This run uses the ASAP7 PDK with modified .lib files. The gates' delay, capacitance and power values were changed, so the results differ from those of the original ASAP7. The other PDK files (.lef, .gds, wire RC) are unchanged.

File: src/rtl/id_pipe_stage_if.sv
// Fetch-side, register-file, writeback and execute-side signals of the decode stage.
interface id_pipe_stage_if #(
   parameter int XLEN       = 32,
   parameter int REG_ADDR_W = 5,
   parameter int CNT_W      = 32
);
   logic                  in_valid;
   logic                  in_ready;
   logic [31:0]           in_inst;
   logic [XLEN-1:0]       in_pc;
   logic [REG_ADDR_W-1:0] raddr1;
   logic [REG_ADDR_W-1:0] raddr2;
   logic [XLEN-1:0]       rdata1;
   logic [XLEN-1:0]       rdata2;
   logic                  wb_we;
   logic [REG_ADDR_W-1:0] wb_rd;
   logic [XLEN-1:0]       wb_data;
   logic                  flush;
   logic                  out_valid;
   logic                  out_ready;
   logic [XLEN-1:0]       out_pc;
   logic [XLEN-1:0]       out_imm;
   logic [XLEN-1:0]       out_rs1_val;
   logic [XLEN-1:0]       out_rs2_val;
   logic [REG_ADDR_W-1:0] out_rs1;
   logic [REG_ADDR_W-1:0] out_rs2;
   logic [REG_ADDR_W-1:0] out_rd;
   logic [6:0]            out_opcode;
   logic [2:0]            out_funct3;
   logic [6:0]            out_funct7;
   logic                  out_is_load;
   logic                  out_illegal;
   logic [CNT_W-1:0]      stall_cnt;

   modport master (
      output in_valid, in_inst, in_pc, rdata1, rdata2, wb_we, wb_rd, wb_data, flush, out_ready,
      input  in_ready, raddr1, raddr2, out_valid, out_pc, out_imm, out_rs1_val, out_rs2_val,
             out_rs1, out_rs2, out_rd, out_opcode, out_funct3, out_funct7, out_is_load,
             out_illegal, stall_cnt
   );

   modport slave (
      input  in_valid, in_inst, in_pc, rdata1, rdata2, wb_we, wb_rd, wb_data, flush, out_ready,
      output in_ready, raddr1, raddr2, out_valid, out_pc, out_imm, out_rs1_val, out_rs2_val,
             out_rs1, out_rs2, out_rd, out_opcode, out_funct3, out_funct7, out_is_load,
             out_illegal, stall_cnt
   );
endinterface

File: src/rtl/id_pipe_stage.sv
// RV32I registered decode stage with load-use bubble insertion and saturating stall counter.
// Optional writeback bypass into captured/held operands: define ID_WB_BYPASS_EN.
module id_pipe_stage #(
   parameter int XLEN       = 32,
   parameter int REG_ADDR_W = 5,
   parameter int CNT_W      = 32
) (
   input logic              clk,
   input logic              rst_n,
   id_pipe_stage_if.slave   bus
);
   localparam logic [6:0] OPC_OP     = 7'b0110011;
   localparam logic [6:0] OPC_IMM    = 7'b0010011;
   localparam logic [6:0] OPC_LOAD   = 7'b0000011;
   localparam logic [6:0] OPC_STORE  = 7'b0100011;
   localparam logic [6:0] OPC_BRANCH = 7'b1100011;
   localparam logic [6:0] OPC_LUI    = 7'b0110111;
   localparam logic [6:0] OPC_AUIPC  = 7'b0010111;
   localparam logic [6:0] OPC_JAL    = 7'b1101111;
   localparam logic [6:0] OPC_JALR   = 7'b1100111;
   localparam logic [6:0] OPC_SYSTEM = 7'b1110011;
   localparam logic [6:0] OPC_FENCE  = 7'b0001111;

   function automatic logic signed [XLEN-1:0] imm_gen(input logic [31:0] i);
      logic signed [XLEN-1:0] r;
      case (i[6:0])
         OPC_STORE:          r = {{(XLEN-12){i[31]}}, i[31:25], i[11:7]};
         OPC_BRANCH:         r = {{(XLEN-12){i[31]}}, i[7], i[30:25], i[11:8], 1'b0};
         OPC_LUI, OPC_AUIPC: r = {{(XLEN-31){i[31]}}, i[30:12], 12'b0};
         OPC_JAL:            r = {{(XLEN-20){i[31]}}, i[19:12], i[20], i[30:21], 1'b0};
         default:            r = {{(XLEN-12){i[31]}}, i[31:20]};
      endcase
      return r;
   endfunction

   function automatic logic is_illegal(input logic [31:0] i);
      return (i[1:0] != 2'b11) ||
             !(i[6:0] inside {OPC_OP, OPC_IMM, OPC_LOAD, OPC_STORE, OPC_BRANCH, OPC_LUI,
                              OPC_AUIPC, OPC_JAL, OPC_JALR, OPC_SYSTEM, OPC_FENCE});
   endfunction

   function automatic logic [CNT_W-1:0] sat_inc(input logic [CNT_W-1:0] c);
      return (&c) ? c : c + CNT_W'(1);
   endfunction

   function automatic logic wb_hit(input logic we, input logic [REG_ADDR_W-1:0] wrd,
                                   input logic [REG_ADDR_W-1:0] a);
      return we && (wrd != '0) && (wrd == a);
   endfunction

   logic [31:0]            inst;
   logic [6:0]             opc;
   logic [REG_ADDR_W-1:0]  rs1_a, rs2_a, rd_a;
   logic                   uses_rs2, hazard, ready, accept;
   logic signed [XLEN-1:0] cap_rs1, cap_rs2;

   logic                   vld_p1;
   logic [XLEN-1:0]        pc_p1;
   logic signed [XLEN-1:0] imm_p1, rs1_val_p1, rs2_val_p1;
   logic [REG_ADDR_W-1:0]  rs1_p1, rs2_p1, rd_p1;
   logic [6:0]             opcode_p1, funct7_p1;
   logic [2:0]             funct3_p1;
   logic                   is_load_p1, illegal_p1;
   logic [CNT_W-1:0]       cnt_stall;

   assign inst  = bus.in_inst;
   assign opc   = inst[6:0];
   assign rs1_a = REG_ADDR_W'(inst[19:15]);
   assign rs2_a = REG_ADDR_W'(inst[24:20]);
   assign rd_a  = REG_ADDR_W'(inst[11:7]);

   // Only R/S/B formats actually read rs2, so only they can stall on it.
   assign uses_rs2 = (opc == OPC_OP) || (opc == OPC_STORE) || (opc == OPC_BRANCH);
   assign hazard   = vld_p1 && is_load_p1 && (rd_p1 != '0) &&
                     ((rs1_a == rd_p1) || (uses_rs2 && (rs2_a == rd_p1)));
   assign ready    = (!vld_p1 || bus.out_ready) && !hazard && !bus.flush;
   assign accept   = bus.in_valid && ready;

`ifdef ID_WB_BYPASS_EN
   assign cap_rs1 = wb_hit(bus.wb_we, bus.wb_rd, rs1_a) ? bus.wb_data : bus.rdata1;
   assign cap_rs2 = wb_hit(bus.wb_we, bus.wb_rd, rs2_a) ? bus.wb_data : bus.rdata2;
`else
   logic unused_wb;
   assign unused_wb = ^{bus.wb_we, bus.wb_rd, bus.wb_data};
   assign cap_rs1   = bus.rdata1;
   assign cap_rs2   = bus.rdata2;
`endif

   // Stage p1: decoded instruction register
   always_ff @(posedge clk or negedge rst_n) begin
      if (!rst_n) begin
         vld_p1     <= 1'b0;
         pc_p1      <= '0;
         imm_p1     <= '0;
         rs1_val_p1 <= '0;
         rs2_val_p1 <= '0;
         rs1_p1     <= '0;
         rs2_p1     <= '0;
         rd_p1      <= '0;
         opcode_p1  <= '0;
         funct3_p1  <= '0;
         funct7_p1  <= '0;
         is_load_p1 <= 1'b0;
         illegal_p1 <= 1'b0;
         cnt_stall  <= '0;
      end else begin
         if (bus.flush) begin
            vld_p1 <= 1'b0;
         end else if (accept) begin
            vld_p1     <= 1'b1;
            pc_p1      <= bus.in_pc;
            imm_p1     <= imm_gen(inst);
            rs1_val_p1 <= cap_rs1;
            rs2_val_p1 <= cap_rs2;
            rs1_p1     <= rs1_a;
            rs2_p1     <= rs2_a;
            rd_p1      <= rd_a;
            opcode_p1  <= opc;
            funct3_p1  <= inst[14:12];
            funct7_p1  <= inst[31:25];
            is_load_p1 <= (opc == OPC_LOAD);
            illegal_p1 <= is_illegal(inst);
         end else if (vld_p1 && bus.out_ready) begin
            vld_p1 <= 1'b0;
         end
`ifdef ID_WB_BYPASS_EN
         if (vld_p1 && !accept) begin
            if (wb_hit(bus.wb_we, bus.wb_rd, rs1_p1)) rs1_val_p1 <= bus.wb_data;
            if (wb_hit(bus.wb_we, bus.wb_rd, rs2_p1)) rs2_val_p1 <= bus.wb_data;
         end
`endif
         if (bus.in_valid && hazard && !bus.flush) cnt_stall <= sat_inc(cnt_stall);
      end
   end

   assign bus.in_ready    = ready;
   assign bus.raddr1      = rs1_a;
   assign bus.raddr2      = rs2_a;
   assign bus.out_valid   = vld_p1;
   assign bus.out_pc      = pc_p1;
   assign bus.out_imm     = imm_p1;
   assign bus.out_rs1_val = rs1_val_p1;
   assign bus.out_rs2_val = rs2_val_p1;
   assign bus.out_rs1     = rs1_p1;
   assign bus.out_rs2     = rs2_p1;
   assign bus.out_rd      = rd_p1;
   assign bus.out_opcode  = opcode_p1;
   assign bus.out_funct3  = funct3_p1;
   assign bus.out_funct7  = funct7_p1;
   assign bus.out_is_load = is_load_p1;
   assign bus.out_illegal = illegal_p1;
   assign bus.stall_cnt   = cnt_stall;
endmodule

File: src/flat_wrapper.sv
// flat-port wrapper written by rule: the top's interface ports become plain ports
module id_pipe_stage_flat 
#(
   parameter int XLEN       = 32,
   parameter int REG_ADDR_W = 5,
   parameter int CNT_W      = 32
)
  (clk, rst_n, bus_in_valid, bus_in_inst, bus_in_pc, bus_rdata1, bus_rdata2, bus_wb_we, bus_wb_rd, bus_wb_data, bus_flush, bus_out_ready, bus_in_ready, bus_raddr1, bus_raddr2, bus_out_valid, bus_out_pc, bus_out_imm, bus_out_rs1_val, bus_out_rs2_val, bus_out_rs1, bus_out_rs2, bus_out_rd, bus_out_opcode, bus_out_funct3, bus_out_funct7, bus_out_is_load, bus_out_illegal, bus_stall_cnt);
  id_pipe_stage_if #(.XLEN(XLEN), .REG_ADDR_W(REG_ADDR_W), .CNT_W(CNT_W)) bus_i ();
  input logic clk;
  input logic rst_n;
  input wire logic [$bits(bus_i.in_valid)-1:0] bus_in_valid;
  input wire logic [$bits(bus_i.in_inst)-1:0] bus_in_inst;
  input wire logic [$bits(bus_i.in_pc)-1:0] bus_in_pc;
  input wire logic [$bits(bus_i.rdata1)-1:0] bus_rdata1;
  input wire logic [$bits(bus_i.rdata2)-1:0] bus_rdata2;
  input wire logic [$bits(bus_i.wb_we)-1:0] bus_wb_we;
  input wire logic [$bits(bus_i.wb_rd)-1:0] bus_wb_rd;
  input wire logic [$bits(bus_i.wb_data)-1:0] bus_wb_data;
  input wire logic [$bits(bus_i.flush)-1:0] bus_flush;
  input wire logic [$bits(bus_i.out_ready)-1:0] bus_out_ready;
  output wire logic [$bits(bus_i.in_ready)-1:0] bus_in_ready;
  output wire logic [$bits(bus_i.raddr1)-1:0] bus_raddr1;
  output wire logic [$bits(bus_i.raddr2)-1:0] bus_raddr2;
  output wire logic [$bits(bus_i.out_valid)-1:0] bus_out_valid;
  output wire logic [$bits(bus_i.out_pc)-1:0] bus_out_pc;
  output wire logic [$bits(bus_i.out_imm)-1:0] bus_out_imm;
  output wire logic [$bits(bus_i.out_rs1_val)-1:0] bus_out_rs1_val;
  output wire logic [$bits(bus_i.out_rs2_val)-1:0] bus_out_rs2_val;
  output wire logic [$bits(bus_i.out_rs1)-1:0] bus_out_rs1;
  output wire logic [$bits(bus_i.out_rs2)-1:0] bus_out_rs2;
  output wire logic [$bits(bus_i.out_rd)-1:0] bus_out_rd;
  output wire logic [$bits(bus_i.out_opcode)-1:0] bus_out_opcode;
  output wire logic [$bits(bus_i.out_funct3)-1:0] bus_out_funct3;
  output wire logic [$bits(bus_i.out_funct7)-1:0] bus_out_funct7;
  output wire logic [$bits(bus_i.out_is_load)-1:0] bus_out_is_load;
  output wire logic [$bits(bus_i.out_illegal)-1:0] bus_out_illegal;
  output wire logic [$bits(bus_i.stall_cnt)-1:0] bus_stall_cnt;
  assign bus_i.in_valid = bus_in_valid;
  assign bus_i.in_inst = bus_in_inst;
  assign bus_i.in_pc = bus_in_pc;
  assign bus_i.rdata1 = bus_rdata1;
  assign bus_i.rdata2 = bus_rdata2;
  assign bus_i.wb_we = bus_wb_we;
  assign bus_i.wb_rd = bus_wb_rd;
  assign bus_i.wb_data = bus_wb_data;
  assign bus_i.flush = bus_flush;
  assign bus_i.out_ready = bus_out_ready;
  assign bus_in_ready = bus_i.in_ready;
  assign bus_raddr1 = bus_i.raddr1;
  assign bus_raddr2 = bus_i.raddr2;
  assign bus_out_valid = bus_i.out_valid;
  assign bus_out_pc = bus_i.out_pc;
  assign bus_out_imm = bus_i.out_imm;
  assign bus_out_rs1_val = bus_i.out_rs1_val;
  assign bus_out_rs2_val = bus_i.out_rs2_val;
  assign bus_out_rs1 = bus_i.out_rs1;
  assign bus_out_rs2 = bus_i.out_rs2;
  assign bus_out_rd = bus_i.out_rd;
  assign bus_out_opcode = bus_i.out_opcode;
  assign bus_out_funct3 = bus_i.out_funct3;
  assign bus_out_funct7 = bus_i.out_funct7;
  assign bus_out_is_load = bus_i.out_is_load;
  assign bus_out_illegal = bus_i.out_illegal;
  assign bus_stall_cnt = bus_i.stall_cnt;
  id_pipe_stage #(.XLEN(XLEN), .REG_ADDR_W(REG_ADDR_W), .CNT_W(CNT_W)) u_core (.clk(clk), .rst_n(rst_n), .bus(bus_i));
endmodule
File: config.mk
export PLATFORM = asap7
export DESIGN_NAME = id_pipe_stage_flat
export DESIGN_NICKNAME = d
export VERILOG_FILES = /design/src/rtl/id_pipe_stage_if.sv /design/src/rtl/id_pipe_stage.sv /design/src/flat_wrapper.sv
export SDC_FILE = /design/constraint.sdc
export NUM_CORES = 1
export LEC_CHECK = 0
export ABC_CLOCK_PERIOD_IN_PS = 350
export BUFFER_PORTS_ARGS = -buffer_cell BUFx4_ASAP7_75t_R
export CAP_MARGIN = 10
export CELL_PAD_IN_SITES_DETAIL_PLACEMENT = 0
export CELL_PAD_IN_SITES_GLOBAL_PLACEMENT = 1
export CORE_MARGIN = 1.2
export CORE_UTILIZATION = 40
export CORNER = TC
export DETAILED_ROUTE_END_ITERATION = 7
export PLACE_DENSITY = 0.94
export SLEW_MARGIN = 10
export SYNTH_ARGS = -nofsm -noshare
export SYNTH_HDL_FRONTEND = slang
export SYNTH_SLANG_ARGS = --single-unit
export TC_NLDM_LIB_FILES = /design/modified/asap7sc7p5t_AO_RVT_TT_nldm_211120.lib /design/modified/asap7sc7p5t_INVBUF_RVT_TT_nldm_220122.lib /design/modified/asap7sc7p5t_OA_RVT_TT_nldm_211120.lib /design/modified/asap7sc7p5t_SIMPLE_RVT_TT_nldm_211120.lib /design/modified/asap7sc7p5t_SEQ_RVT_TT_nldm_220123.lib
File: constraint.sdc
# times in ps, capacitances in fF
create_clock -name clk -period 350 [get_ports clk]
set_clock_uncertainty 5 [all_clocks]
set_input_delay 52.5 -clock clk [delete_from_list [all_inputs] [get_ports clk]]
set_output_delay 52.5 -clock clk [all_outputs]
set_load 1 [all_outputs]
File: asap7_excerpts/config.mk
# Excerpt of asap7/config.mk
# A value set with ?= is a default, which the design's own settings replace.
export DONT_USE_CELLS          = *x1p*_ASAP7* *xp*_ASAP7*
export DONT_USE_CELLS          += SDF* ICG*
export IO_PLACER_H             ?= M4
export IO_PLACER_V             ?= M5
export MIN_ROUTING_LAYER       ?= M2
export MIN_CLK_ROUTING_LAYER   ?= M4
export MAX_ROUTING_LAYER       ?= M7
File: asap7_excerpts/tech.lef
# Excerpt of asap7/lef/asap7_tech_1x_201209.lef
LAYER M1
  TYPE ROUTING ;
  DIRECTION VERTICAL ;
  PITCH 0.036 ;
  WIDTH 0.018 ;
END M1
LAYER M2
  TYPE ROUTING ;
  DIRECTION HORIZONTAL ;
  WIDTH 0.018 ;
  PITCH 0.045 0.036 ;
END M2
LAYER M3
  TYPE ROUTING ;
  DIRECTION VERTICAL ;
  PITCH 0.036 ;
  WIDTH 0.018 ;
END M3
LAYER M4
  TYPE ROUTING ;
  DIRECTION HORIZONTAL ;
  PITCH 0.048 ;
  WIDTH 0.024 ;
END M4
LAYER M5
  TYPE ROUTING ;
  DIRECTION VERTICAL ;
  PITCH 0.048 ;
  WIDTH 0.024 ;
END M5
LAYER M6
  TYPE ROUTING ;
  DIRECTION HORIZONTAL ;
  PITCH 0.064 ;
  WIDTH 0.032 ;
END M6
LAYER M7
  TYPE ROUTING ;
  DIRECTION VERTICAL ;
  PITCH 0.064 ;
  WIDTH 0.032 ;
  TYPE ROUTING ;
  DIRECTION VERTICAL ;
END M7
# Excerpt of asap7/lef/asap7sc7p5t_28_R_1x_220121a.lef
SITE asap7sc7p5t
  CLASS CORE ;
  SIZE 0.054 BY 0.270 ;
END asap7sc7p5t
File: asap7_excerpts/setRC.tcl
# Excerpt of asap7/setRC.tcl
# kohm/um and fF/um, for estimates until the routed wires are extracted.
set_layer_rc -layer M2 -resistance 4.62311E-02 -capacitance 1.84542E-01
set_layer_rc -layer M3 -resistance 3.63251E-02 -capacitance 1.53955E-01
set_layer_rc -layer M4 -resistance 2.03083E-02 -capacitance 1.89434E-01
set_layer_rc -layer M5 -resistance 1.93005E-02 -capacitance 1.71593E-01
set_layer_rc -layer M6 -resistance 1.18619E-02 -capacitance 1.76146E-01
set_layer_rc -layer M7 -resistance 1.25311E-02 -capacitance 1.47030E-01
set_wire_rc -signal -resistance 3.23151E-02 -capacitance 1.73323E-01
set_wire_rc -clock -resistance 5.13971E-02 -capacitance 1.44549E-01
File: asap7_excerpts/modified/cells.lib
/* modified .lib: these are not the original PDK's values */
/* Excerpt of the modified library that the flow read. Cells: for some kinds of gate, the type with
   the most total area after synthesis of run 1. Some cells of the worst setup path after layout of
   run 1 are included. Some of that path's arcs have their delay table, with only the index points
   near the path's slews and loads. Where several tables fit an arc's edges, the slowest sets its
   delay; tables that set no delay on this path are left out. The other tables are samples, cut to
   their first index points. All files have the units and conditions of the first. Other cells,
   attributes and tables are omitted. */
/* /design/modified/asap7sc7p5t_AO_RVT_TT_nldm_211120.lib (modified) */
library (asap7sc7p5t_AO_RVT_TT_nldm_211120) {
  delay_model : table_lookup;
  capacitive_load_unit (1,ff);
  leakage_power_unit : "1pW";
  time_unit : "1ps";
  voltage_unit : "1V";
  nom_voltage : 0.7;
  lu_table_template (delay_template_7x7_x1) {
    variable_1 : input_net_transition;
    variable_2 : total_output_net_capacitance;
  }
  power_lut_template (power_template_7x7_x1) {
    variable_1 : input_transition_time;
    variable_2 : total_output_net_capacitance;
  }
  cell (AO21x1_ASAP7_75t_R) {
    area : 0.08748;
    leakage_power () {
      value : 126.186;
    }
    pin (Y) {
      direction : output;
      function : "(A1 * A2) + (B)";
      timing () {
        related_pin : "A1";
        timing_sense : positive_unate;
        timing_type : combinational;
        cell_rise (delay_template_7x7_x1) {
          index_1 ("5, 10");
          index_2 ("0.72, 1.44, 2.88");
          values ( \
            "12.7897, 15.2999, 19.8614", \
            "13.6395, 16.1486, 20.7058" \
          );
        }
      }
      internal_power () {
        related_pin : "B";
        when : "(!A1 * !A2)";
        rise_power (power_template_7x7_x1) {
          index_1 ("5, 10, 20");
          index_2 ("0.72, 1.44");
          values ( \
            "0.146554, 0.152433", \
            "0.140522, 0.146069", \
            "0.134612, 0.139287" \
          );
        }
      }
    }
    pin (A1) {
      direction : input;
      capacitance : 0.611627;
    }
    pin (A2) {
      direction : input;
      capacitance : 0.627022;
    }
    pin (B) {
      direction : input;
      capacitance : 0.627811;
    }
  }
}
/* /design/modified/asap7sc7p5t_INVBUF_RVT_TT_nldm_220122.lib (modified) */
library (asap7sc7p5t_INVBUF_RVT_TT_nldm_211120) {
  lu_table_template (delay_template_7x7_x1) {
    variable_1 : input_net_transition;
    variable_2 : total_output_net_capacitance;
  }
  cell (BUFx2_ASAP7_75t_R) {
    area : 0.0729;
    leakage_power () {
      value : 193.725;
    }
    pin (Y) {
      direction : output;
      function : "A";
    }
    pin (A) {
      direction : input;
      capacitance : 0.464823;
    }
  }
  cell (BUFx4f_ASAP7_75t_R) {
    area : 0.11664;
    pin (Y) {
      direction : output;
      function : "A";
      timing () {
        related_pin : "A";
        timing_sense : positive_unate;
        timing_type : combinational;
        cell_fall (delay_template_7x7_x1) {
          index_1 ("10, 20");
          index_2 ("2.88, 5.76");
          values ( \
            "19.3682, 22.2991", \
            "22.941, 25.9408" \
          );
        }
      }
    }
    pin (A) {
      direction : input;
      capacitance : 0.873645;
    }
  }
  cell (INVx1_ASAP7_75t_R) {
    area : 0.04374;
    leakage_power () {
      value : 70.5991;
    }
    pin (Y) {
      direction : output;
      function : "!A";
      timing () {
        related_pin : "A";
        timing_sense : negative_unate;
        timing_type : combinational;
        cell_rise (delay_template_7x7_x1) {
          index_1 ("5, 10");
          index_2 ("0.72, 1.44, 2.88");
          values ( \
            "9.67001, 13.7777, 21.8057", \
            "12.1791, 16.2623, 24.2381" \
          );
        }
      }
    }
    pin (A) {
      direction : input;
      capacitance : 0.669522;
    }
  }
}
/* /design/modified/asap7sc7p5t_OA_RVT_TT_nldm_211120.lib (modified) */
library (asap7sc7p5t_OA_RVT_TT_nldm_211120) {
  lu_table_template (delay_template_7x7_x1) {
    variable_1 : input_net_transition;
    variable_2 : total_output_net_capacitance;
  }
  cell (OA21x2_ASAP7_75t_R) {
    area : 0.10206;
    leakage_power () {
      value : 181.378;
    }
    pin (Y) {
      direction : output;
      function : "(A1 * B) + (A2 * B)";
      timing () {
        related_pin : "A2";
        timing_sense : positive_unate;
        timing_type : combinational;
        cell_fall (delay_template_7x7_x1) {
          index_1 ("5, 10, 20");
          index_2 ("1.44, 2.88, 5.76");
          values ( \
            "33.2494, 38.0841, 46.1203", \
            "35.1579, 40.0082, 48.0245", \
            "39.5688, 44.4172, 52.4539" \
          );
        }
      }
    }
    pin (A1) {
      direction : input;
      capacitance : 0.549137;
    }
    pin (A2) {
      direction : input;
      capacitance : 0.579042;
    }
    pin (B) {
      direction : input;
      capacitance : 0.566927;
    }
  }
}
/* /design/modified/asap7sc7p5t_SIMPLE_RVT_TT_nldm_211120.lib (modified) */
library (asap7sc7p5t_SIMPLE_RVT_TT_nldm_211120) {
  lu_table_template (delay_template_7x7_x1) {
    variable_1 : input_net_transition;
    variable_2 : total_output_net_capacitance;
  }
  power_lut_template (power_template_7x7_x1) {
    variable_1 : input_transition_time;
    variable_2 : total_output_net_capacitance;
  }
  cell (AND2x2_ASAP7_75t_R) {
    area : 0.08748;
    leakage_power () {
      value : 104.85;
    }
    pin (Y) {
      direction : output;
      function : "(A * B)";
      internal_power () {
        related_pin : "B";
        rise_power (power_template_7x7_x1) {
          index_1 ("5, 10, 20");
          index_2 ("1.44, 2.88, 5.76");
          values ( \
            "0.255642, 0.267215, 0.279066", \
            "0.250704, 0.26215, 0.274273", \
            "0.24181, 0.248453, 0.259024" \
          );
        }
      }
    }
    pin (A) {
      direction : input;
      capacitance : 0.43016;
    }
    pin (B) {
      direction : input;
      capacitance : 0.468427;
    }
  }
  cell (AND3x1_ASAP7_75t_R) {
    area : 0.08748;
    pin (Y) {
      direction : output;
      function : "(A * B * C)";
      timing () {
        related_pin : "B";
        timing_sense : positive_unate;
        timing_type : combinational;
        cell_fall (delay_template_7x7_x1) {
          index_1 ("5, 10, 20");
          index_2 ("0.72, 1.44, 2.88");
          values ( \
            "14.957, 17.7, 22.7276", \
            "16.8509, 19.6053, 24.6399", \
            "20.351, 23.1117, 28.1535" \
          );
        }
      }
    }
    pin (A) {
      direction : input;
      capacitance : 0.524882;
    }
    pin (B) {
      direction : input;
      capacitance : 0.492183;
    }
    pin (C) {
      direction : input;
      capacitance : 0.491538;
    }
  }
  cell (NAND2x1_ASAP7_75t_R) {
    area : 0.08748;
    leakage_power () {
      value : 74.8131;
    }
    pin (Y) {
      direction : output;
      function : "(!A) + (!B)";
      timing () {
        related_pin : "A";
        timing_sense : negative_unate;
        timing_type : combinational;
        cell_rise (delay_template_7x7_x1) {
          index_1 ("5, 10");
          index_2 ("0.72, 1.44");
          values ( \
            "9.33939, 12.0072", \
            "10.8833, 13.6386" \
          );
        }
      }
    }
    pin (A) {
      direction : input;
      capacitance : 0.821852;
    }
    pin (B) {
      direction : input;
      capacitance : 0.821975;
    }
  }
  cell (NOR2x1_ASAP7_75t_R) {
    area : 0.08748;
    leakage_power () {
      value : 61.5471;
    }
    pin (Y) {
      direction : output;
      function : "(!A * !B)";
      timing () {
        related_pin : "A";
        timing_sense : negative_unate;
        timing_type : combinational;
        cell_rise (delay_template_7x7_x1) {
          index_1 ("5, 10");
          index_2 ("0.72, 1.44");
          values ( \
            "7.21701, 9.39869", \
            "8.38622, 10.5851" \
          );
        }
      }
    }
    pin (A) {
      direction : input;
      capacitance : 0.801088;
    }
    pin (B) {
      direction : input;
      capacitance : 0.813744;
    }
  }
  cell (OR2x2_ASAP7_75t_R) {
    area : 0.08748;
    leakage_power () {
      value : 106.632;
    }
    pin (Y) {
      direction : output;
      function : "(A) + (B)";
    }
    pin (A) {
      direction : input;
      capacitance : 0.567523;
    }
    pin (B) {
      direction : input;
      capacitance : 0.583256;
    }
  }
  cell (OR5x1_ASAP7_75t_R) {
    area : 0.11664;
    pin (Y) {
      direction : output;
      function : "(A) + (B) + (C) + (D) + (E)";
      timing () {
        related_pin : "B";
        timing_sense : positive_unate;
        timing_type : combinational;
        cell_fall (delay_template_7x7_x1) {
          index_1 ("10, 20");
          index_2 ("0.72, 1.44, 2.88");
          values ( \
            "31.8359, 35.334, 40.9089", \
            "33.4698, 36.9716, 42.5524" \
          );
        }
      }
    }
    pin (A) {
      direction : input;
      capacitance : 0.57866;
    }
    pin (B) {
      direction : input;
      capacitance : 0.526027;
    }
    pin (C) {
      direction : input;
      capacitance : 0.524167;
    }
    pin (D) {
      direction : input;
      capacitance : 0.524872;
    }
    pin (E) {
      direction : input;
      capacitance : 0.566657;
    }
  }
  cell (TIEHIx1_ASAP7_75t_R) {
    area : 0.04374;
    leakage_power () {
      value : 0.613783;
    }
    pin (H) {
      direction : output;
      function : "1";
    }
  }
  cell (XNOR2x1_ASAP7_75t_R) {
    area : 0.17496;
    leakage_power () {
      value : 346.199;
    }
    pin (Y) {
      direction : output;
      function : "(A * B) + (!A * !B)";
    }
    pin (A) {
      direction : input;
      capacitance : 1.29163;
    }
    pin (B) {
      direction : input;
      capacitance : 1.2889;
    }
  }
  cell (XNOR2x2_ASAP7_75t_R) {
    area : 0.16038;
    pin (Y) {
      direction : output;
      function : "(A * B) + (!A * !B)";
      timing () {
        related_pin : "B";
        timing_sense : negative_unate;
        timing_type : combinational;
        when : "!A";
        cell_fall (delay_template_7x7_x1) {
          index_1 ("20, 40, 80");
          index_2 ("1.44, 2.88");
          values ( \
            "46.6506, 51.0973", \
            "51.4374, 55.8782", \
            "58.3051, 62.7139" \
          );
        }
      }
    }
    pin (A) {
      direction : input;
      capacitance : 0.826757;
    }
    pin (B) {
      direction : input;
      capacitance : 0.799296;
    }
  }
}
/* /design/modified/asap7sc7p5t_SEQ_RVT_TT_nldm_220123.lib (modified) */
library (asap7sc7p5t_SEQ_RVT_TT_nldm_220123) {
  lu_table_template (delay_template_7x7) {
    variable_1 : input_net_transition;
    variable_2 : total_output_net_capacitance;
  }
  power_lut_template (passive_power_template_7x1) {
    variable_1 : input_transition_time;
  }
  cell (DFFASRHQNx1_ASAP7_75t_R) {
    area : 0.37908;
    leakage_power () {
      value : 210.645;
    }
    pin (QN) {
      direction : output;
      function : "IQN";
      timing () {
        related_pin : "CLK";
        timing_sense : non_unate;
        timing_type : rising_edge;
        cell_rise (delay_template_7x7) {
          index_1 ("10, 20");
          index_2 ("2.88, 5.76");
          values ( \
            "54.7189, 66.2875", \
            "57.477, 69.0415" \
          );
        }
      }
    }
    pin (CLK) {
      direction : input;
      capacitance : 0.444383;
      internal_power () {
        when : "(!D * !RESETN * !SETN * !QN)";
        rise_power (passive_power_template_7x1) {
          index_1 ("5, 10");
          values ( \
            "0.242983, 0.240338" \
          );
        }
      }
    }
    pin (D) {
      direction : input;
      capacitance : 0.539212;
    }
    pin (RESETN) {
      direction : input;
      capacitance : 0.710198;
    }
    pin (SETN) {
      direction : input;
      capacitance : 1.03627;
    }
    ff (IQN,IQNN) {
      clear : "!SETN";
      clocked_on : "CLK";
      next_state : "!D";
      preset : "!RESETN";
    }
  }
}
The following results are with the modified .lib, not the original.
## Cells and area after synthesis of run 1, for the excerpt's cell types

Instances and area:

| library cell | number | area (um2) |
|---|---|---|
| DFFASRHQNx1 | 194 | 73.542 |
| AO21x1 | 156 | 13.647 |
| AND2x2 | 137 | 11.985 |
| INVx1 | 203 | 8.879 |
| OA21x2 | 34 | 3.470 |
| XNOR2x1 | 18 | 3.149 |
| BUFx2 | 32 | 2.333 |
| OR2x2 | 21 | 1.837 |
| XNOR2x2 | 11 | 1.764 |
| NAND2x1 | 14 | 1.225 |
| OR5x1 | 10 | 1.166 |
| NOR2x1 | 9 | 0.787 |
| AND3x1 | 4 | 0.350 |
| TIEHIx1 | 1 | 0.044 |
| other types (15) | 96 | 10.133 |
| total | 940 | 134.311 |

## Cell delays on the worst setup path of the routed design of run 1

With extracted wires. A load is pins plus wire; the timer also models wire resistance, so a delay can differ from the table's value at that load.

| start of the path | value |
|---|---|
| path type | register to output |
| launch clock arrival | 81.9 ps |

Arcs:

| library cell | timing arc | edges | wire delay to the input (ps) | slew at the input (ps) | load (fF) | arc delay (ps) | output arrival (ps) |
|---|---|---|---|---|---|---|---|
| DFFASRHQNx1 | CLK -> QN | rise -> rise | 0.0 | 16.9 | 4.17 | 61.4 | 143.3 |
| XNOR2x2 | B -> Y | rise -> fall | 0.6 | 42.9 | 0.66 | 49.5 | 193.4 |
| OR5x1 | B -> Y | fall -> fall | 0.1 | 11.6 | 1.05 | 33.6 | 227.1 |
| OA21x2 | A2 -> Y | fall -> fall | 0.1 | 14.3 | 1.39 | 36.8 | 264.0 |
| OR2x2 | B -> Y | fall -> fall | 0.2 | 15.5 | 1.05 | 19.2 | 283.4 |
| AND3x1 | B -> Y | fall -> fall | 0.1 | 7.5 | 1.56 | 18.9 | 302.4 |
| BUFx4f | A -> Y | fall -> fall | 0.3 | 14.6 | 1.94 | 20.0 | 322.7 |

| at the end point | value |
|---|---|
| arrival time | 323.0 ps |
| required time | 292.5 ps |
| slack | -30.5 ps |

The following results are with the modified .lib, not the original.
==> summary.txt, run 1 <==
1st-iter DRT viols: 207
top_reg_cell synth: DFFASRHQNx1
DRC: 0
Fmax: 2630 MHz
Comb pwr share: 35.1%
DRT antenna net count: 0
leak pwr: 0.192 µW
die area: 429 µm²
Clock power frac: 30.7%
vias: 11200
CTS buffer count: 17
CTS tree: done
Gate Count Post-Synth: 940
Global Route Usage Sum: 10.3%
global-route wire length before repair: 5650 µm
Seq/Total Area, Yosys: 54.8%
period utilisation layout: 109%
P_sw: 496 µW
internal power: 1280 µW
Power Density: 8800 mW/mm²
CTS sink count: 194
clock buffer depth: 2
Via density: 6.23
CP top delay family: simple AND/OR/NAND/NOR gates
Yosys Warn Count: 1
Post-Syn Area: 134 µm²
Worst Max-Slew Pin Slew: 198 ps
crit-path max FO: 4
H-tree depth: 4
Synth Register Bits: 194
sw frac: 27.8%
Buf/Inv on CP: 1
FFs w/ async S/R, synth: 100%
syn avg cell area: 0.143 µm²
setup TNS: -2680 ps
worst hold path type: primary input to register
Area growth, synth to finish: 50.7%
core box area: 330 µm²
leading cell types in the layout, fill and taps excluded: 337 x BUFx4, 203 x INVx1, 194 x DFFASRHQNx1, 194 x TIEHIx1, 156 x AO21x1
post-synth cell types: 29
delay of the slowest critical-path stage: 61 ps
fin nets: 1815
max_cap viols: 0
Clk Latency, worst-skew pair: 83 ps
critical path class: register to output port
CP Cell Sequence: XNOR2x2, OR5x1, OA21x2, OR2x2, AND3x1, BUFx4f
drt total wl: 3690 µm
post-place setup slack: -14.5 ps
sequential power share: 34.2%
Final Hold Vio Count: 0
clk root buf: BUFx4
share of cells above drive strength 1: 47.7%
final worst slack: -30.5 ps
ANT cells: 0
failing checks: negative setup slack
outcome: finished, violations left
reg-to-reg setup timing slack: -28 ps
most common cell after layout, fill and taps aside: BUFx4
Starting Density: 40.7%
# port buffers: 338
RSZ-0062 raised after global routing: yes
number of global-route vias before repair: 10300
I/O pins: 377
Die Y: 20.7 µm
Die Wd: 20.7 µm
detailed placer's ending HPWL: 2670 µm
max-slew violations: 0
Hold WS: 6.45 ps
VDD IR max: 3.56 mV
gr ovfl total: 0
WL/cell: 2.06 µm
critical path required time: 293 ps
crit path max-delay cell type: DFFASRHQNx1
CP Capture Type: output port
final setup fails: 161
largest net degree at the start of global routing: 72
WP data arrival: 323 ps
clock transition at the registers of the reported paths: 19 ps
critical path launch point type: register
relative slew slack: 38.2%
drt pass-1 iters: 4
Row Count: 67
crit path time final: 380 ps
GP Congestion: 0.577
-- power groups by stage --
| stage | combinational (µW) | clock, µW | sequential [µW] |
|---|---|---|---|
| floorplan | 330 | 0 | 616 |
| global placement | 569 | 0 | 619 |
| detailed placement | 573 | 0 | 621 |
| CTS | 612 | 551 | 610 |
| global route | 651 | 570 | 613 |
| finish | 624 | 547 | 609 |
-- per-layer routing --
layer / routed length, µm / GRT usage, % / vias up
M7: 0 / 0 / -
M6: 0 / 0 / 0
M5: 177 / 3.16 / 6
M4: 553 / 5.35 / 193
M3: 1750 / 19.9 / 916
M2: 1210 / 22.3 / 5971
M1: - / - / 4076
-- worst paths after layout --
path                                          start                          to  cells past startpoint
max                            u_core.bus.out_rd[1]                bus_in_ready                      6
min                                  bus_rdata2[30]  u_core.bus.out_rs2_val[30]                      3
max reg2reg                    u_core.bus.out_rd[1]   u_core.bus.out_rs2_val[4]                     10
min reg2reg                u_core.bus.stall_cnt[26]    u_core.bus.stall_cnt[26]                      1
max in group asynchronous                     rst_n      u_core.bus.out_imm[21]                      4
min in group asynchronous                     rst_n       u_core.bus.out_pc[25]                      3
-- state kept, by name, indices dropped and copies added, names as in the netlist --
register	count
u_core.bus.stall_cnt	32
u_core.bus.out_illegal	1
u_core.bus.out_rs2	5
u_core.bus.out_opcode	7
u_core.bus.out_rs1	5
u_core.bus.out_valid	1
u_core.bus.out_pc	32
u_core.bus.out_rd	5
u_core.bus.out_rs2_val	32
u_core.bus.out_funct3	3
u_core.bus.out_is_load	1
u_core.bus.out_imm	31
u_core.bus.out_rs1_val	32
u_core.bus.out_funct7	7
-- cell usage after synthesis (all sizes together) (2+ instances only) --
master / number / share of area (%)
AND5: 3 / 0.26
OAI21: 10 / 0.87
NAND2: 14 / 0.91
NOR2: 9 / 0.59
AO221: 5 / 0.54
DFFASRHQN: 194 / 55
NOR3: 2 / 0.24
INV: 203 / 6.6
AND3: 4 / 0.26
XNOR2: 29 / 3.7
BUF: 63 / 4.0
AO21: 156 / 10
AND2: 137 / 8.9
OR4: 15 / 1.1
OR2: 21 / 1.4
AND4: 3 / 0.23
OR3: 19 / 1.2
AOI21: 3 / 0.26
OA21: 34 / 2.6
OR5: 10 / 0.87
-- through the flow --
| stage | std cells | power [µW] | util (%) | area (µm²) |
|---|---|---|---|---|
| global route | 1791 | 1830 | 61.3 | 202 |
| floorplan | 1133 | 947 | - | 143 |
| global placement | 1589 | 1190 | 54.8 | 181 |
| finish | 1791 | 1780 | 61.3 | 202 |
| CTS | 1759 | 1770 | 60.3 | 199 |
| detailed placement | 1589 | 1190 | 54.8 | 181 |
-- logic make-up after synthesis --
kind of cell	after synthesis	share of synthesized area, %
buf+inv	266	10.6
simple gates	237	16.0
compound gates	213	14.9
flops	194	54.8
xor+xnor	29	3.66
other cells	1	0.0326
-- repair_timing --
action / in CTS / in global routing
setup buffers: 8 / 6
pin swaps: 15 / 2
hold buffers: 123 / 24
endpoints found under the setup margin: 82 / 164
endpoints found under the hold margin: 148 / 24
resized for setup: 34 / 13
cloned: 7 / 2
-- cell type report --
class                           count  area [µm²]
Multi-Input combinational cell    479        46.5
Clock inverter                      7       0.583
Sequential cell                   194        73.5
Inverter                          203        8.88
Clock buffer                       25        5.22
Timing Repair Buffer              555        55.2
Tap cell                          134        3.91
Fill cell                        1529         128
Tie cell                          194        8.49
-- worst register-to-register path, stage by stage (launching register included) --
cell	delay, ps
DFFASRHQNx1	61
XNOR2x2	50
OR5x1	34
OA21x2	37
BUFx3	23
OAI21x1	33
BUFx6f	30
BUFx6f	28
BUFx12f	17
AND2x2	28
AO21x1	14
Note: power is estimated with default switching activity, not from simulation.
==> inputs of run 2 (changes only) <==
SKIP_CTS_REPAIR_TIMING = 1   (was not set)
The following results are with the modified .lib, not the original.
==> run 2 against run 1 <==
The flow still finishes with violations (negative setup slack). Global-route usage down 0.70 points. Combinational power is 5.4% higher. Clock-buffer cell count did not move. Critical path depth increased by 6. Non-clock buffer count up 14. Core utilization up 1.2 points. Sequential share of layout area is 0.69 points lower. Die area unchanged.
==> summary.txt, run 2 (synthesis gave the netlist of run 1 again) <==
final setup fails: 172 (was 161)
Power Density: 8800 mW/mm² (about the same)
Row Count: 67 (unchanged)
WL/cell: 2.08 µm (was 2.06 µm)
vias: 11200 (about the same)
fillers: 1469 (was 1529)
CTS sink count: 194 (unchanged)
Global Route Usage Sum: 9.57% (was 10.3%)
detailed placer's ending HPWL: 2670 µm (unchanged)
Via density: 6.22 (was 6.23)
WL M2: 1250 µm (was 1210 µm)
critical path class: register to register (was register to output port)
Final Hold Vio Count: 0 (unchanged)
period utilisation layout: 110% (was 109%)
critical path launch point type: register (unchanged)
Hold EP: u_core.bus.out_rd[2] (was u_core.bus.out_rs2_val[30])
largest net degree at the start of global routing: 72 (unchanged)
1st-iter DRT viols: 226 (was 207)
number of global-route vias before repair: 9418 (was 10300)
drt total wl: 3760 µm (was 3690 µm)
core box area: 330 µm² (unchanged)
outcome: finished, violations left (unchanged)
H-tree depth: 4 (unchanged)
max-slew violations: 0 (unchanged)
Clk Latency, worst-skew pair: 83 ps (about the same)
reg-to-reg setup timing slack: -34 ps (was -28 ps)
CP Cell Sequence: XNOR2x2, OR5x1, OA21x2, BUFx3, BUFx6f, OAI21x1, BUFx3, BUFx12f, BUFx6f, BUFx12f, AND2x4, AO21x1 (was XNOR2x2, OR5x1, OA21x2, OR2x2, AND3x1, BUFx4f)
hold_sp: bus_in_inst[9] (was bus_rdata2[30])
DRC: 0 (unchanged)
crit path max-delay cell type: DFFASRHQNx1 (unchanged)
RSZ-0062 raised after global routing: yes (unchanged)
leak pwr: 0.199 µW (was 0.192 µW)
max_cap viols: 0 (unchanged)
die area: 429 µm² (unchanged)
critical path required time: 411 ps (was 293 ps)
Area growth, synth to finish: 53.6% (was 50.7%)
M3 wire length: 1780 µm (was 1750 µm)
gr ovfl total: 0 (unchanged)
clock transition at the registers of the reported paths: 19 ps (about the same)
Starting Density: 40.7% (unchanged)
Worst Max-Slew Pin Slew: 192 ps (was 198 ps)
Fmax: 2610 MHz (was 2630 MHz)
Die Y: 20.7 µm (unchanged)
Hold WS: 5.91 ps (was 6.45 ps)
WP data arrival: 445 ps (was 323 ps)
# port buffers: 338 (unchanged)
global-route wire length before repair: 5250 µm (was 5650 µm)
leading cell types in the layout, fill and taps excluded: 337 x BUFx4, 203 x INVx1, 194 x DFFASRHQNx1, 194 x TIEHIx1, 156 x AO21x1 (unchanged)
final worst slack: -33.7 ps (was -30.5 ps)
clock buffer depth: 2 (unchanged)
worst hold path type: primary input to register (unchanged)
crit path time final: 384 ps (was 380 ps)
M4 wire length: 561 µm (was 553 µm)
DRT antenna net count: 0 (unchanged)
placed cell count: 1589 (unchanged)
cell count of the worst reg-to-reg path: 12 (was 10)
hold depth: 3 (unchanged)
CP Capture Type: register (was output port)
ANT cells: 0 (unchanged)
GP Congestion: 0.577 (unchanged)
Die Wd: 20.7 µm (unchanged)
r2r endpoint: u_core.bus.out_rs2_val[31] (was u_core.bus.out_rs2_val[4])
clk root buf: BUFx4 (unchanged)
VDD IR max: 3.46 mV (was 3.56 mV)
drt pass-1 iters: 4 (unchanged)
CTS tree: done (unchanged)
r2r startpoint: u_core.bus.out_rd[1] (unchanged)
CTS buffer count: 17 (unchanged)
relative slew slack: 40.1% (was 38.2%)
delay of the slowest critical-path stage: 62 ps (was 61 ps)
I/O pins: 377 (unchanged)
share of cells above drive strength 1: 48.2% (was 47.7%)
Core Util, Final: 62.5% (was 61.3%)
most common cell after layout, fill and taps aside: BUFx4 (unchanged)
final cell count without fillers: 1805 (was 1791)
crit-path max FO: 8 (was 4)
failing checks: negative setup slack (unchanged)
fin nets: 1829 (was 1815)
==> run 2: changes by cell type in the layout (fill, tap and decap cells not counted) <==
cell / delta
AND2x2: -43
AND2x4: +43
BUFx3: +7
BUFx6f: +7
BUFx2: +5
BUFx4f: -5
AND3x1: -1
AND3x2: +1
==> run 2: layout make-up <==
cell class | instances | area, µm² | area share [%]
inverter | 203 | 8.88 | 4.30
tie | 194 | 8.49 | 4.11
sequential | 194 | 73.5 | 35.6
tap | 134 | 3.91 | 1.89
clock buffer | 25 | 5.22 | 2.53
timing repair buffer | 569 | 56.7 | 27.5
multi-input combinational | 479 | 49.0 | 23.8
clock inverter | 7 | 0.583 | 0.283
==> run 2: where the power goes <==
| part | internal [µW] | switching [µW] |
|---|---|---|
| Clock | 309 | 238 |
| Combinational | 428 | 231 |
| Sequential | 575 | 33.8 |
| Total | 1310 | 503 |
==> run 2: worst max-delay path: cells and delay by family, from the launching register on <==
kind	cells	cell delay, ps
DFF	1	62
buffers and inverters	6	122
AOI/OAI and AO/OA	3	72
and+or+nand+nor	2	52
xor gates and xnor gates	1	49
==> run 2: metal layers <==
metal  up-vias  track usage, %
M1        4104               -
M2        6004            21.4
M3         928            17.2
M4         195            5.37
M5           2            3.56
M6           0               0
M7           -               0
==> run 2: worst max path at each step <==
stage                         startpoint                         end  slack (ps)  cells after the start
floorplan           u_core.bus.out_rd[2]    u_core.bus.stall_cnt[24]          30                      8
global placement         bus_in_inst[22]       u_core.bus.out_imm[0]         -10                      8
detailed placement       bus_in_inst[22]       u_core.bus.out_imm[0]         -15                      8
CTS                 u_core.bus.out_rd[1]                bus_in_ready         -56                      6
global route        u_core.bus.out_rd[1]    u_core.bus.out_opcode[0]         -41                     12
finish              u_core.bus.out_rd[1]  u_core.bus.out_rs2_val[31]         -34                     12
==> run 2: stage by stage <==
stage / setup WS (ps) / area [µm²] / TNS [ps] / power, µW
after floorplan: 30.4 / 143 / 0 / 947
after global placement: -9.80 / 181 / -570 / 1190
after detailed placement: -14.5 / 181 / -747 / 1190
after CTS: -55.8 / 187 / -494 / 1740
after global routing: -41.4 / 206 / -4250 / 1870
final: -33.7 / 206 / -3210 / 1810
==> inputs of run 3 (changes only) <==
ABC_CLOCK_PERIOD_IN_PS = 400   (was 350)
CTS_CLUSTER_DIAMETER = 15   (was not set)
clock period = 400 ps   (was 350 ps; I/O delays follow)
The following results are with the modified .lib, not the original.
==> run 3 against run 2 <==
The flow now finishes without violations. Global-route usage fell by 0.18 points. Power fell by 18%. Die area did not move. Worst hold slack barely moved. Largest power group is now registers. Non-clock buffer count fell by 79. Register-to-register slack improved by 65 ps. Clock power fell by 19%.
==> summary.txt, run 3 (synthesis gave the netlist of run 1 again) <==
Starting Density: 40.7% (unchanged)
critical path launch point type: register (unchanged)
Final Hold Vio Count: 0 (unchanged)
final setup fails: 0 (was 172)
critical path class: register to output port (was register to register)
GP Congestion: 0.564 (was 0.577)
drt pass-1 iters: 3 (was 4)
Area growth, synth to finish: 44.0% (was 53.6%)
clock transition at the registers of the reported paths: 19 ps (about the same)
CTS tree: done (unchanged)
Power Density: 7710 mW/mm² (was 8800 mW/mm²)
Buf/Inv on CP: 1 (was 6)
Final Power: 1490 µW (was 1810 µW)
placed inst area: 178 µm² (was 181 µm²)
Clk Latency, worst-skew pair: 84 ps (was 83 ps)
H-tree depth: 4 (unchanged)
drt total wl: 3470 µm (was 3760 µm)
WL M2: 1180 µm (was 1250 µm)
CTS buffer count: 17 (unchanged)
detailed placer's ending HPWL: 2590 µm (was 2670 µm)
fillers: 1623 (was 1469)
RSZ-0062 raised after global routing: no (was yes)
crit path max-delay cell type: DFFASRHQNx1 (unchanged)
Hold WS: 5.90 ps (was 5.91 ps)
fin nets: 1750 (was 1829)
outcome: complete, no violations (was finished, violations left)
WL/cell: 2.01 µm (was 2.08 µm)
Die Wd: 20.7 µm (unchanged)
Via density: 6.20 (was 6.22)
Fmax: 2580 MHz
CP Cell Sequence: XNOR2x2, OR5x1, OA21x2, OR2x2, AND3x1, BUFx4f (was XNOR2x2, OR5x1, OA21x2, BUFx3, BUFx6f, OAI21x1, BUFx3, BUFx12f, BUFx6f, BUFx12f, AND2x4, AO21x1)
CP Capture Type: output port (was register)
final cell count without fillers: 1726 (was 1805)
share of cells above drive strength 1: 45.5% (was 48.2%)
WP data arrival: 323 ps (was 445 ps)
Row Count: 67 (unchanged)
Worst Max-Slew Pin Slew: 215 ps (was 192 ps)
clk root buf: BUFx4 (unchanged)
largest net degree at the start of global routing: 87 (was 72)
DRC: 0 (unchanged)
ANT cells: 0 (unchanged)
die area: 429 µm² (unchanged)
I/O pins: 377 (unchanged)
leak pwr: 0.170 µW (was 0.199 µW)
core box area: 330 µm² (unchanged)
crit path time final: 388 ps
CP top delay family: simple AND/OR/NAND/NOR gates (was buffers and inverters)
max_cap viols: 0 (unchanged)
max-slew violations: 0 (unchanged)
worst hold path type: primary input to asynchronous set/reset pin (was primary input to register)
1st-iter DRT viols: 249 (was 226)
CTS sink count: 194 (unchanged)
M4 wire length: 520 µm (was 561 µm)
Global Route Usage Sum: 9.39% (was 9.57%)
delay of the slowest critical-path stage: 60 ps (was 62 ps)
number of global-route vias before repair: 9314 (was 9418)
gr ovfl total: 0 (unchanged)
critical path required time: 335 ps (was 411 ps)
crit-path max FO: 4 (was 8)
Die Y: 20.7 µm (unchanged)
M3 wire length: 1600 µm (was 1780 µm)
most common cell after layout, fill and taps aside: BUFx4 (unchanged)
vias: 10700 (was 11200)
fin area: 193 µm² (was 206 µm²)
# port buffers: 338 (unchanged)
relative slew slack: 32.7% (was 40.1%)
VDD IR max: 3.52 mV (was 3.46 mV)
global-route wire length before repair: 5130 µm (was 5250 µm)
period utilisation layout: 96.9%
DRT antenna net count: 0 (unchanged)
placed cell count: 1563 (was 1589)
leading cell types in the layout, fill and taps excluded: 337 x BUFx4, 203 x INVx1, 194 x DFFASRHQNx1, 194 x TIEHIx1, 156 x AO21x1 (unchanged)
clock buffer depth: 2 (unchanged)
-- run 3: final timing paths --
check                      cells past startpoint  slack [ps]                         end                startpoint
setup / recovery                               6          12                bus_in_ready      u_core.bus.out_rd[1]
hold / removal                                 2           6       u_core.bus.out_imm[6]                     rst_n
setup reg to reg                               9          31  u_core.bus.out_rs1_val[11]      u_core.bus.out_rd[1]
hold reg to reg                                1          46    u_core.bus.stall_cnt[28]  u_core.bus.stall_cnt[28]
max in group asynchronous                      3         243  u_core.bus.out_rs1_val[30]                     rst_n
min in group clk                               2           7       u_core.bus.out_rs2[3]           bus_in_inst[23]
-- run 3: per-layer routing --
layer  GRT usage, %  up-vias
M1                -     3952
M2             20.8     5704
M3             17.3      841
M4             5.20      194
M5             3.38        2
M6                0        0
M7                0        -
-- run 3: per-stage QoR --
stage / utilization, % / setup slack, ps / setup TNS [ps]
after floorplan: - / 77.2 / 0
after global placement: 54.0 / 16.9 / 0
after detailed placement: 54.0 / 13.1 / 0
after CTS: 55.6 / -9.91 / -9.91
after global routing: 58.6 / 2.01 / 0
final: 58.6 / 12.4 / 0
-- run 3: where the power goes --
part	leakage, µW	internal [µW]	switching, µW
clock network	0.0104	215	226
logic	0.135	330	188
registers	0.0245	503	29.3
-- run 3: area by class of cell --
| class | count | area (µm²) | share of cell area (%) |
|---|---|---|---|
| Inverter | 203 | 8.88 | 4.59 |
| Clock inverter | 14 | 1.55 | 0.799 |
| Multi-Input combinational cell | 479 | 46.5 | 24.1 |
| Tie cell | 194 | 8.49 | 4.39 |
| Clock buffer | 18 | 3.81 | 1.97 |
| Timing Repair Buffer | 490 | 46.7 | 24.1 |
| Sequential cell | 194 | 73.5 | 38.0 |
| Tap cell | 134 | 3.91 | 2.02 |
